File: src/rtl/univ_shift_reg_pkg.sv
// Shared types for the universal shift register: step modes and bounce direction.
package univ_shift_reg_pkg;

  typedef enum logic [2:0] {
    MODE_HOLD   = 3'd0,
    MODE_SHL    = 3'd1,
    MODE_SHR    = 3'd2,
    MODE_ROL    = 3'd3,
    MODE_ROR    = 3'd4,
    MODE_BOUNCE = 3'd5
  } mode_e;

  typedef enum logic {
    DIR_LEFT  = 1'b0,
    DIR_RIGHT = 1'b1
  } dir_e;

endpackage

File: src/rtl/univ_shift_reg_prescaler.sv
// Step prescaler: emits a one-cycle step strobe every div_i+1 enabled cycles.
module shift_prescaler #(
  parameter int DIV_WIDTH = 16
) (
  input  logic                 clk,
  input  logic                 rst,
  input  logic                 clr_i,
  input  logic                 en_i,
  input  logic [DIV_WIDTH-1:0] div_i,
  output logic                 tick_o
);

  logic [DIV_WIDTH-1:0] count_q;
  logic                 step;

  // >= rather than == so a lowered div_i expires a long count at once
  always_comb begin
    step   = en_i && !clr_i && (count_q >= div_i);
    tick_o = step;
  end

  always_ff @(posedge clk) begin
    if (rst || clr_i) begin
      count_q <= '0;
    end else if (step) begin
      count_q <= '0;
    end else if (en_i) begin
      count_q <= count_q + DIV_WIDTH'(1);
    end
  end

endmodule

File: src/rtl/univ_shift_reg.sv
// Universal shift register with prescaled stepping, parallel load and serial in/out.
// Define UNIV_SHIFT_REG_BOUNCE_EN to build BOUNCE mode and its direction register.
module univ_shift_reg
  import univ_shift_reg_pkg::*;
#(
  parameter int                  WIDTH      = 9,
  parameter logic [WIDTH-1:0]    INIT_VALUE = WIDTH'(1),
  parameter int                  DIV_WIDTH  = 16
) (
  input  logic                 clk,
  input  logic                 rst,
  input  logic                 en_i,
  input  logic [2:0]           mode_i,
  input  logic [DIV_WIDTH-1:0] div_i,
  input  logic                 load_i,
  input  logic [WIDTH-1:0]     load_data_i,
  input  logic                 ser_lsb_i,
  input  logic                 ser_msb_i,
  output logic [WIDTH-1:0]     reg_out_o,
  output logic                 ser_out_o,
  output logic                 tick_o,
  output logic                 wrap_o
);

  // Handshake: none; step is an internal strobe, tick_o/wrap_o are registered pulses.
  logic             step;
  logic [WIDTH-1:0] reg_q, nxt_reg;
  logic             ser_q, nxt_ser;
  logic             tick_q;
  logic             wrap_q, nxt_wrap;

  shift_prescaler #(.DIV_WIDTH(DIV_WIDTH)) u_prescaler (
    .clk    (clk),
    .rst    (rst),
    .clr_i  (load_i),
    .en_i   (en_i),
    .div_i  (div_i),
    .tick_o (step)
  );

`ifdef UNIV_SHIFT_REG_BOUNCE_EN
  dir_e dir_q, nxt_dir;
`endif

  always_comb begin
    nxt_reg  = reg_q;
    nxt_ser  = ser_q;
    nxt_wrap = 1'b0;
`ifdef UNIV_SHIFT_REG_BOUNCE_EN
    nxt_dir  = dir_q;
`endif
    case (mode_i)
      MODE_SHL: begin
        nxt_reg  = {reg_q[WIDTH-2:0], ser_lsb_i};
        nxt_ser  = reg_q[WIDTH-1];
        nxt_wrap = reg_q[WIDTH-1];
      end
      MODE_SHR: begin
        nxt_reg  = {ser_msb_i, reg_q[WIDTH-1:1]};
        nxt_ser  = reg_q[0];
        nxt_wrap = reg_q[0];
      end
      MODE_ROL: begin
        nxt_reg  = {reg_q[WIDTH-2:0], reg_q[WIDTH-1]};
        nxt_ser  = reg_q[WIDTH-1];
        nxt_wrap = reg_q[WIDTH-1];
      end
      MODE_ROR: begin
        nxt_reg  = {reg_q[0], reg_q[WIDTH-1:1]};
        nxt_ser  = reg_q[0];
        nxt_wrap = reg_q[0];
      end
`ifdef UNIV_SHIFT_REG_BOUNCE_EN
      MODE_BOUNCE: begin
        // Only the end we are heading towards can trigger a reversal
        if (dir_q == DIR_LEFT && reg_q[WIDTH-1]) begin
          nxt_dir  = DIR_RIGHT;
          nxt_wrap = 1'b1;
          nxt_reg  = {1'b0, reg_q[WIDTH-1:1]};
          nxt_ser  = reg_q[0];
        end else if (dir_q == DIR_RIGHT && reg_q[0]) begin
          nxt_dir  = DIR_LEFT;
          nxt_wrap = 1'b1;
          nxt_reg  = {reg_q[WIDTH-2:0], 1'b0};
          nxt_ser  = reg_q[WIDTH-1];
        end else if (dir_q == DIR_LEFT) begin
          nxt_reg  = {reg_q[WIDTH-2:0], 1'b0};
          nxt_ser  = reg_q[WIDTH-1];
        end else begin
          nxt_reg  = {1'b0, reg_q[WIDTH-1:1]};
          nxt_ser  = reg_q[0];
        end
      end
`endif
      default: ;
    endcase
  end

  always_ff @(posedge clk) begin
    if (rst) begin
      reg_q  <= INIT_VALUE;
      ser_q  <= 1'b0;
      tick_q <= 1'b0;
      wrap_q <= 1'b0;
    end else if (load_i) begin
      reg_q  <= load_data_i;
      tick_q <= 1'b0;
      wrap_q <= 1'b0;
    end else if (step) begin
      reg_q  <= nxt_reg;
      ser_q  <= nxt_ser;
      tick_q <= 1'b1;
      wrap_q <= nxt_wrap;
    end else begin
      tick_q <= 1'b0;
      wrap_q <= 1'b0;
    end
  end

`ifdef UNIV_SHIFT_REG_BOUNCE_EN
  always_ff @(posedge clk) begin
    if (rst || load_i) begin
      dir_q <= DIR_LEFT;
    end else if (step) begin
      dir_q <= nxt_dir;
    end
  end
`endif

  assign reg_out_o = reg_q;
  assign ser_out_o = ser_q;
  assign tick_o    = tick_q;
  assign wrap_o    = wrap_q;

endmodule

File: config.mk
export PLATFORM = ihp-sg13g2
export DESIGN_NAME = univ_shift_reg
export DESIGN_NICKNAME = d
export VERILOG_FILES = /design/src/rtl/univ_shift_reg_pkg.sv /design/src/rtl/univ_shift_reg_prescaler.sv /design/src/rtl/univ_shift_reg.sv
export SDC_FILE = /design/constraint.sdc
export NUM_CORES = 1
export LEC_CHECK = 0
export ABC_AREA = 1
export BUFFER_PORTS_ARGS = -buffer_cell sg13g2_buf_2
export CAP_MARGIN = 5
export CORE_MARGIN = 20
export CORE_UTILIZATION = 50
export CTS_CLUSTER_SIZE = 4
export DETAILED_ROUTE_END_ITERATION = 8
export PLACE_DENSITY = 0.86
export SETUP_SLACK_MARGIN = 0.15
export SLEW_MARGIN = 20
export SYNTH_ARGS = -nofsm -noshare
export SYNTH_HDL_FRONTEND = slang
export SYNTH_SLANG_ARGS = --single-unit
File: constraint.sdc
create_clock -name clk -period 2.1 [get_ports clk]
set_input_delay 0.21 -clock clk [delete_from_list [all_inputs] [get_ports clk]]
set_output_delay 0.21 -clock clk [all_outputs]
set_load 0.01 [all_outputs]
==> run summary, run 1 <==
Run status: completed
Crit-path max cell delay: 0.19 ns
Sequential element share of the synthesized area: 41.52%
Core area: 6133 µm²
Minimum setup slack among reg-to-reg paths: 0.46 ns
Residual overflow from global routing: 0
Via count of the routed design: 1709
Fraction of final layout cells with drive strength greater than 1: 19.71%
HPWL after detailed placement: 5140 µm
Synthesized flop and latch total: 28
Die outline area: 14710 µm²
Worst Path Required: 2.18 ns
Unrepaired setup endpoints after global routing: false
Number of buffers created by CTS: 5
Metal2 layer wirelength in the final routing: 3416 µm
Synthesis-to-finish area growth: 20.98%
Max Clk Rate: 610.8 MHz
Number of violations of the max-capacitance limit: 0
Min-Delay Path Depth: 2
Power spent charging and discharging nets: 0.1811 mW
Basic-gate share of the synthesized area counting and, or, nand and nor cells: 38.66%
Worst-case hold path end point: ser_out_o$_SDFFE_PP0P_
Critical Path Fanout Max: 6
Worst path most repeated cell: sg13g2_nand2_1
Reg-to-reg endpoint: u_prescaler.count_q[14]$_SDFFE_PP0P_
Setup skew after layout: 0.006075 ns
Routability Congestion: 0.4827
Pin count of the biggest net entering global routing: 9
Number of nets in the finished design: 381
Total of buffers placed on input and output ports: 45
Clock tree from TritonCTS: done
Mapped Area: 3304 µm²
Die Wd: 121.3 µm
Mean area per synthesized cell: 12.47 µm²
Max_slew headroom: 91.81%
Reg clk slew, reported paths: 0.05 ns
Number of max-fanout violations in the final report: 0
Total routing resource utilization after global routing: 5.730%
Final-layout setup total negative slack: 0 ns
Type of element launching the critical path: flop
Min-Delay Startpoint: rst
Die Ht: 121.3 µm
Kind of capture point of the worst setup path: flop
Distinct cells, synth: 26
Layout fillers: 351
Boundary pin count: 46
Area fraction in compound gates after synthesis: 10.21%
Root buffer selected by CTS: sg13g2_buf_4
Synthesized netlist cell count: 265
Fraction of power spent switching nets: 17.12%
Post-CTS Resized: 0
Int Power: 0.8764 mW
Area used by sequential logic in the layout: 1372 µm²
Post-CTS Repair Setup Buffers: 0
Data arrival time of the critical path: 1.71 ns
Hold Vio Cnt, Final: 0
Slew of the pin with the lowest slew margin: 0.2053 ns
Portion of total power attributed to sequential cells: 70.1%
Logic depth of the worst register-to-register path: 18
Launching point of the worst reg2reg path: u_prescaler.count_q[3]$_SDFFE_PP0P_
Max-slew violation total from the final report: 0
Layout Utilization: 65.18%
Dominant cell by count in the synthesized netlist: sg13g2_nand2_1
Diodes inserted: 0
Initial core utilization: 53.88%
Metal4 WL post-DR: 200 µm
Via density per instance: 4.954
Leakage Power: 145.9 nW
Highest-delay cell along the critical path: sg13g2_buf_1
H-tree Lvls: 2
Portion of total power attributed to combinational logic: 11.4%
Wire length after detailed routing: 6062 µm
Clock sink count: 28
Tap Count: 0
Cells along the critical path: inv_1 -> nand2_1 -> and2_1 -> nor2_1 -> nand2_1 -> nand2_1 -> nand2_1 -> nand2_1 -> nand2_1 -> nand2_1 -> nand2_1 -> nand2_1 -> nand2_1 -> nand2_1 -> nand3_1 -> buf_1 -> nand2b_2 -> nor2_2
Hold Path Class: in2reg
Detail-routed net length per standard cell: 17.57 µm
Most used standard cells in the synthesized netlist: sg13g2_nand2_1 (43), sg13g2_inv_1 (42), sg13g2_nor2_1 (33)
Area share of xor/xnor cells in the synthesized design: 0.4394%
Residual DRC count: 0
Antenna violation net count after detailed routing: 0
Area of the multi-input gates: 1629 µm²
IR drop worst, VDD: 2.877 mV
Top flip-flop cell by instance count after synthesis: sg13g2_dfrbpq_1
Crit Path Class: reg2reg
Leading area contributor after synthesis: sg13g2_dfrbpq_1
Clock latency of the later-clocked register in the worst-skew pair: 0.20 ns
Global-route wire length before repair: 9583 µm
Detail Route Metal3 WL: 2445 µm
Setup Viol. Count Final: 0
Mux cell area share after synthesis: 0%
Count of hold buffers inserted by post-cts repair: 0
Largest family of logic cells by synthesized area: simple AND/OR/NAND/NOR gates
Router iterations before antenna repair: 4
CTS Buffer Depth: 2
Post-layout minimum cycle time: 1.637 ns
Post-layout total power: 1.058 mW
Count of standard-cell rows: 20
Synthesis Warnings: 1
Power per unit of standard cell area: 264.6 nW/µm²
Clk network pwr share: 18.6%
Leading cell types by total area after synthesis: sg13g2_dfrbpq_1 (42%), sg13g2_nand2_1 (9.4%), sg13g2_nor2_1 (7.2%)
Vias in the first global route: 1682
Iteration-0 DRC Markers: 66
Portion of synthesized cell area occupied by the leading cell type: 41.52%
Initial antenna violation count: 0
Share of the clock period used by the worst path after layout: 77.97%
## cell type report
class	count	area share (%)
multi-input cells	186	40.76
flip-flops and latches	28	34.32
repair buffers	55	12.03
inverters	43	5.992
tie cells	28	5.084
clock buffers	5	1.816
## worst max-delay path by stage
stage,endpoint,from
after floorplan,u_prescaler.count_q[14]$_SDFFE_PP0P_,en_i
after global placement,u_prescaler.count_q[14]$_SDFFE_PP0P_,en_i
after detailed placement,u_prescaler.count_q[15]$_SDFFE_PP0P_,en_i
after CTS,u_prescaler.count_q[14]$_SDFFE_PP0P_,u_prescaler.count_q[3]$_SDFFE_PP0P_
after global routing,u_prescaler.count_q[3]$_SDFFE_PP0P_,u_prescaler.count_q[3]$_SDFFE_PP0P_
final,u_prescaler.count_q[14]$_SDFFE_PP0P_,u_prescaler.count_q[3]$_SDFFE_PP0P_
## power groups by stage
stage	clock network (mW)	logic [mW]	registers, mW
2_1_floorplan	0	0.0700	0.752
3_3_place_gp	0	0.117	0.751
3_5_place_dp	0	0.120	0.751
4_1_cts	0.204	0.120	0.740
5_1_grt	0.220	0.135	0.741
6_report	0.196	0.120	0.741
## logic make-up after synthesis
logic type	count (synthesis)
AO/OA/AOI/OAI	35
buffers and inverters	50
XOR/XNOR	1
other	1
AND/OR/NAND/NOR	150
flip-flops	28
## cell usage in the layout, fill, tap and decap left out, drive strengths merged
cell type  netlist  final
a21oi            8      8
a22oi            8      8
and2             3      3
buf              7     60
dfrbpq          28     28
inv             43     43
nand2           51     51
nand2b          11     11
nand3           13     13
nand3b           1      1
nor2            34     34
nor2b           15     15
nor3            21     21
nor4             1      1
o21ai           19     19
tiehi            1     28
xor2             1      1
## metrics by stage
step | cells | instance area [µm²] | hold WS (ns) | worst slack, ns
after global placement | 340 | 3925 | 0.3018 | 0.5167
after global routing | 345 | 3997 | 0.1362 | 0.2125
after CTS | 345 | 3997 | 0.1416 | 0.4624
final | 345 | 3997 | 0.1529 | 0.4627
after detailed placement | 340 | 3925 | 0.3081 | 0.4521
after floorplan | 292 | 3500 | 0.2659 | 0.7211
## metal layers
metal	global-route usage (%)	share of wire [%]	up-vias
Metal5	0	0	-
Metal4	0	3.3	0
Metal3	8.500	40	41
Metal2	15.25	56	680
Metal1	-	-	988
## critical path: cells and delay by family, from the launching register on
family                 cells  cell delay (ns)
AND/OR/NAND/NOR           16             1.12
buffers and inverters      2             0.26
flip-flops                 1             0.18
## state kept, by name (all words and copies together), names as in the netlist
register and count:
wrap_o 1, reg_out_o 9, tick_o 1, u_prescaler.count_q 16
ser_out_o 1
Note: power is estimated with default switching activity, not from simulation.
==> run 2: changes to the inputs <==
- PLACE_DENSITY: 0.86 -> 0.89
- clock period: 2.1 -> 1.5 ns (I/O delays scaled with it)
==> run summary, run 2 (synthesized netlist as in run 1, its figures left out) <==
Run status: finished, violations left (was completed)
Violated checks: setup timing
Number of nets in the finished design: 453 (was 381)
Data arrival time of the critical path: 1.78 ns (was 1.71 ns)
Diodes inserted: 0 (unchanged)
Number of max-fanout violations in the final report: 0 (unchanged)
Crit Path Class: reg2reg (unchanged)
Initial core utilization: 53.88% (unchanged)
Antenna violation net count after detailed routing: 0 (unchanged)
Share of the clock period used by the worst path after layout: 113.0% (was 77.97%)
Residual DRC count: 0 (unchanged)
Total of buffers placed on input and output ports: 45 (unchanged)
Slew of the pin with the lowest slew margin: 0.2243 ns (was 0.2053 ns)
Hold Path Class: in2reg (unchanged)
Global-route wire length before repair: 14400 µm (was 9583 µm)
Highest-delay cell along the critical path: sg13g2_nand3b_1 (was sg13g2_buf_1)
Cells along the critical path: a22oi_1 -> nand3b_1 -> nor4_2 -> nand2_2 -> nand2_2 -> nand2_2 -> nand2_2 -> nand3_1 -> buf_2 -> buf_1 -> nand3_1 -> nand2_1 -> nor2b_1 (was inv_1 -> nand2_1 -> and2_1 -> nor2_1 -> nand2_1 -> nand2_1 -> nand2_1 -> nand2_1 -> nand2_1 -> nand2_1 -> nand2_1 -> nand2_1 -> nand2_1 -> nand2_1 -> nand3_1 -> buf_1 -> nand2b_2 -> nor2_2)
Tap Count: 0 (unchanged)
Clock sink count: 28 (unchanged)
Routability Congestion: 0.4794 (was 0.4827)
Router iterations before antenna repair: 5 (was 4)
Die Wd: 121.3 µm (unchanged)
Count of standard-cell rows: 20 (unchanged)
Fraction of final layout cells with drive strength greater than 1: 35.24% (was 19.71%)
Wire length after detailed routing: 11510 µm (was 6062 µm)
Die outline area: 14710 µm² (unchanged)
Power per unit of standard cell area: 321.9 nW/µm² (was 264.6 nW/µm²)
Type of element launching the critical path: flop (unchanged)
Pin count of the biggest net entering global routing: 9 (unchanged)
Die Ht: 121.3 µm (unchanged)
Clock tree from TritonCTS: done (unchanged)
Detail-routed net length per standard cell: 27.40 µm (was 17.57 µm)
Hold Vio Cnt, Final: 0 (unchanged)
Core area: 6133 µm² (unchanged)
Max_slew headroom: 91.06% (was 91.81%)
Final worst-path setup slack: -0.1955 ns (was 0.4627 ns)
Non-Filler Cell Area, Final: 4952 µm² (was 3997 µm²)
H-tree Lvls: 2 (unchanged)
Largest register FFs: 16 (unchanged)
IR drop worst, VDD: 5.458 mV (was 2.877 mV)
Total routing resource utilization after global routing: 9.114% (was 5.730%)
Min Hold Slack: 0.1087 ns (was 0.1529 ns)
Kind of capture point of the worst setup path: flop (unchanged)
Worst Path Required: 1.59 ns (was 2.18 ns)
Reg clk slew, reported paths: 0.05 ns (about the same)
Via density per instance: 6.038 (was 4.954)
Residual overflow from global routing: 0 (unchanged)
CTS Buffer Depth: 2 (unchanged)
HPWL after detailed placement: 5364 µm (was 5140 µm)
Iteration-0 DRC Markers: 234 (was 66)
Leakage Power: 117.6 nW (was 145.9 nW)
Number of violations of the max-capacitance limit: 0 (unchanged)
Post-Place Worst Slack: -0.05432 ns (was 0.4521 ns)
Clock latency of the later-clocked register in the worst-skew pair: 0.21 ns (was 0.20 ns)
Initial antenna violation count: 0 (unchanged)
Dpl cell area: 3993 µm² (was 3925 µm²)
Boundary pin count: 46 (unchanged)
Setup skew after layout: 0.008644 ns (was 0.006075 ns)
Synthesis-to-finish area growth: 49.86% (was 20.98%)
Unrepaired setup endpoints after global routing: true (was false)
Cell total after placement: 347 (was 340)
Crit-path max cell delay: 0.22 ns (was 0.19 ns)
Max-slew violation total from the final report: 0 (unchanged)
Setup Viol. Count Final: 22 (was 0)
Max Clk Rate: 589.8 MHz (was 610.8 MHz)
Number of buffers created by CTS: 5 (unchanged)
Top library cells by usage in the layout, fill and taps aside: sg13g2_buf_1 (62), sg13g2_buf_2 (62), sg13g2_inv_1 (37) (was sg13g2_buf_2 (45), sg13g2_nand2_1 (43), sg13g2_inv_1 (42))
Vias in the first global route: 2218 (was 1682)
Root buffer selected by CTS: sg13g2_buf_4 (unchanged)
Critical Path Fanout Max: 7 (was 6)
Worst path most repeated cell: sg13g2_nand2_2 (was sg13g2_nand2_1)
Post-layout minimum cycle time: 1.695 ns (was 1.637 ns)
Register name with the most flops: u_prescaler.count_q (unchanged)
Via count of the routed design: 2536 (was 1709)
Final Instance Count excl. Fillers: 420 (was 345)
==> run 2: cell count changes in the layout (fill, tap and decap cells not counted), sizes merged <==
| cell | change |
|---|---|
| buf | +75 |
==> run 2: cell type report <==
| cell class | count | area (µm²) |
|---|---|---|
| flip-flops and latches | 28 | 1384 |
| clock buffers | 8 | 94.35 |
| inverters | 43 | 263.1 |
| tie cells | 28 | 203.2 |
| fillers | 212 | 1181 |
| multi-input cells | 186 | 1862 |
| repair buffers | 127 | 1145 |
==> run 2: stage by stage <==
step / util (%) / power [mW] / setup TNS, ns
floorplan: - / 1.151 / 0
global placement: 65.12 / 1.218 / 0
detailed placement: 65.12 / 1.223 / -0.3486
CTS: 75.21 / 1.538 / 0
global route: 80.74 / 1.634 / -4.415
finish: 80.74 / 1.594 / -2.362
==> run 2: what timing repair did <==
action / CTS / global route
hold buffers: 0 / 0
gates resized for setup: 36 / 51
pin swaps: 9 / 18
endpoints found under the setup margin: 27 / 28
setup buffers: 49 / 16
==> run 2: layer usage <==
| layer | part of all wire (%) | wire length [µm] | global-route usage, % |
|---|---|---|---|
| Metal3 | 33 | 3741 | 11.29 |
| Metal4 | 21 | 2386 | 2.329 |
| Metal2 | 47 | 5373 | 24.86 |
| Metal5 | 0.052 | 6 | 0 |
==> run 2: power by group <==
| part | switching (mW) | internal [mW] |
|---|---|---|
| clock | 0.191 | 0.147 |
| sequential | 0.0135 | 1.02 |
| combinational | 0.125 | 0.0921 |
| total | 0.330 | 1.26 |
==> run 2: critical path: cells and delay by family, from the launching register on <==
family | cells | cell delay (ns)
buf+inv | 2 | 0.24
flops | 1 | 0.21
simple gates | 10 | 0.97
compound gates | 1 | 0.15
==> run 2: path summary, 6_finish.rpt <==
path | from | endpoint | slack (ns) | cells after the start
hold reg to reg | u_prescaler.count_q[11]$_SDFFE_PP0P_ | u_prescaler.count_q[11]$_SDFFE_PP0P_ | 0.34 | 2
setup reg to reg | u_prescaler.count_q[11]$_SDFFE_PP0P_ | reg_out_o[8]$_SDFFE_PP0P_ | -0.20 | 13
hold / removal | rst | ser_out_o$_SDFFE_PP0P_ | 0.11 | 2
setup / recovery | u_prescaler.count_q[11]$_SDFFE_PP0P_ | reg_out_o[8]$_SDFFE_PP0P_ | -0.20 | 13
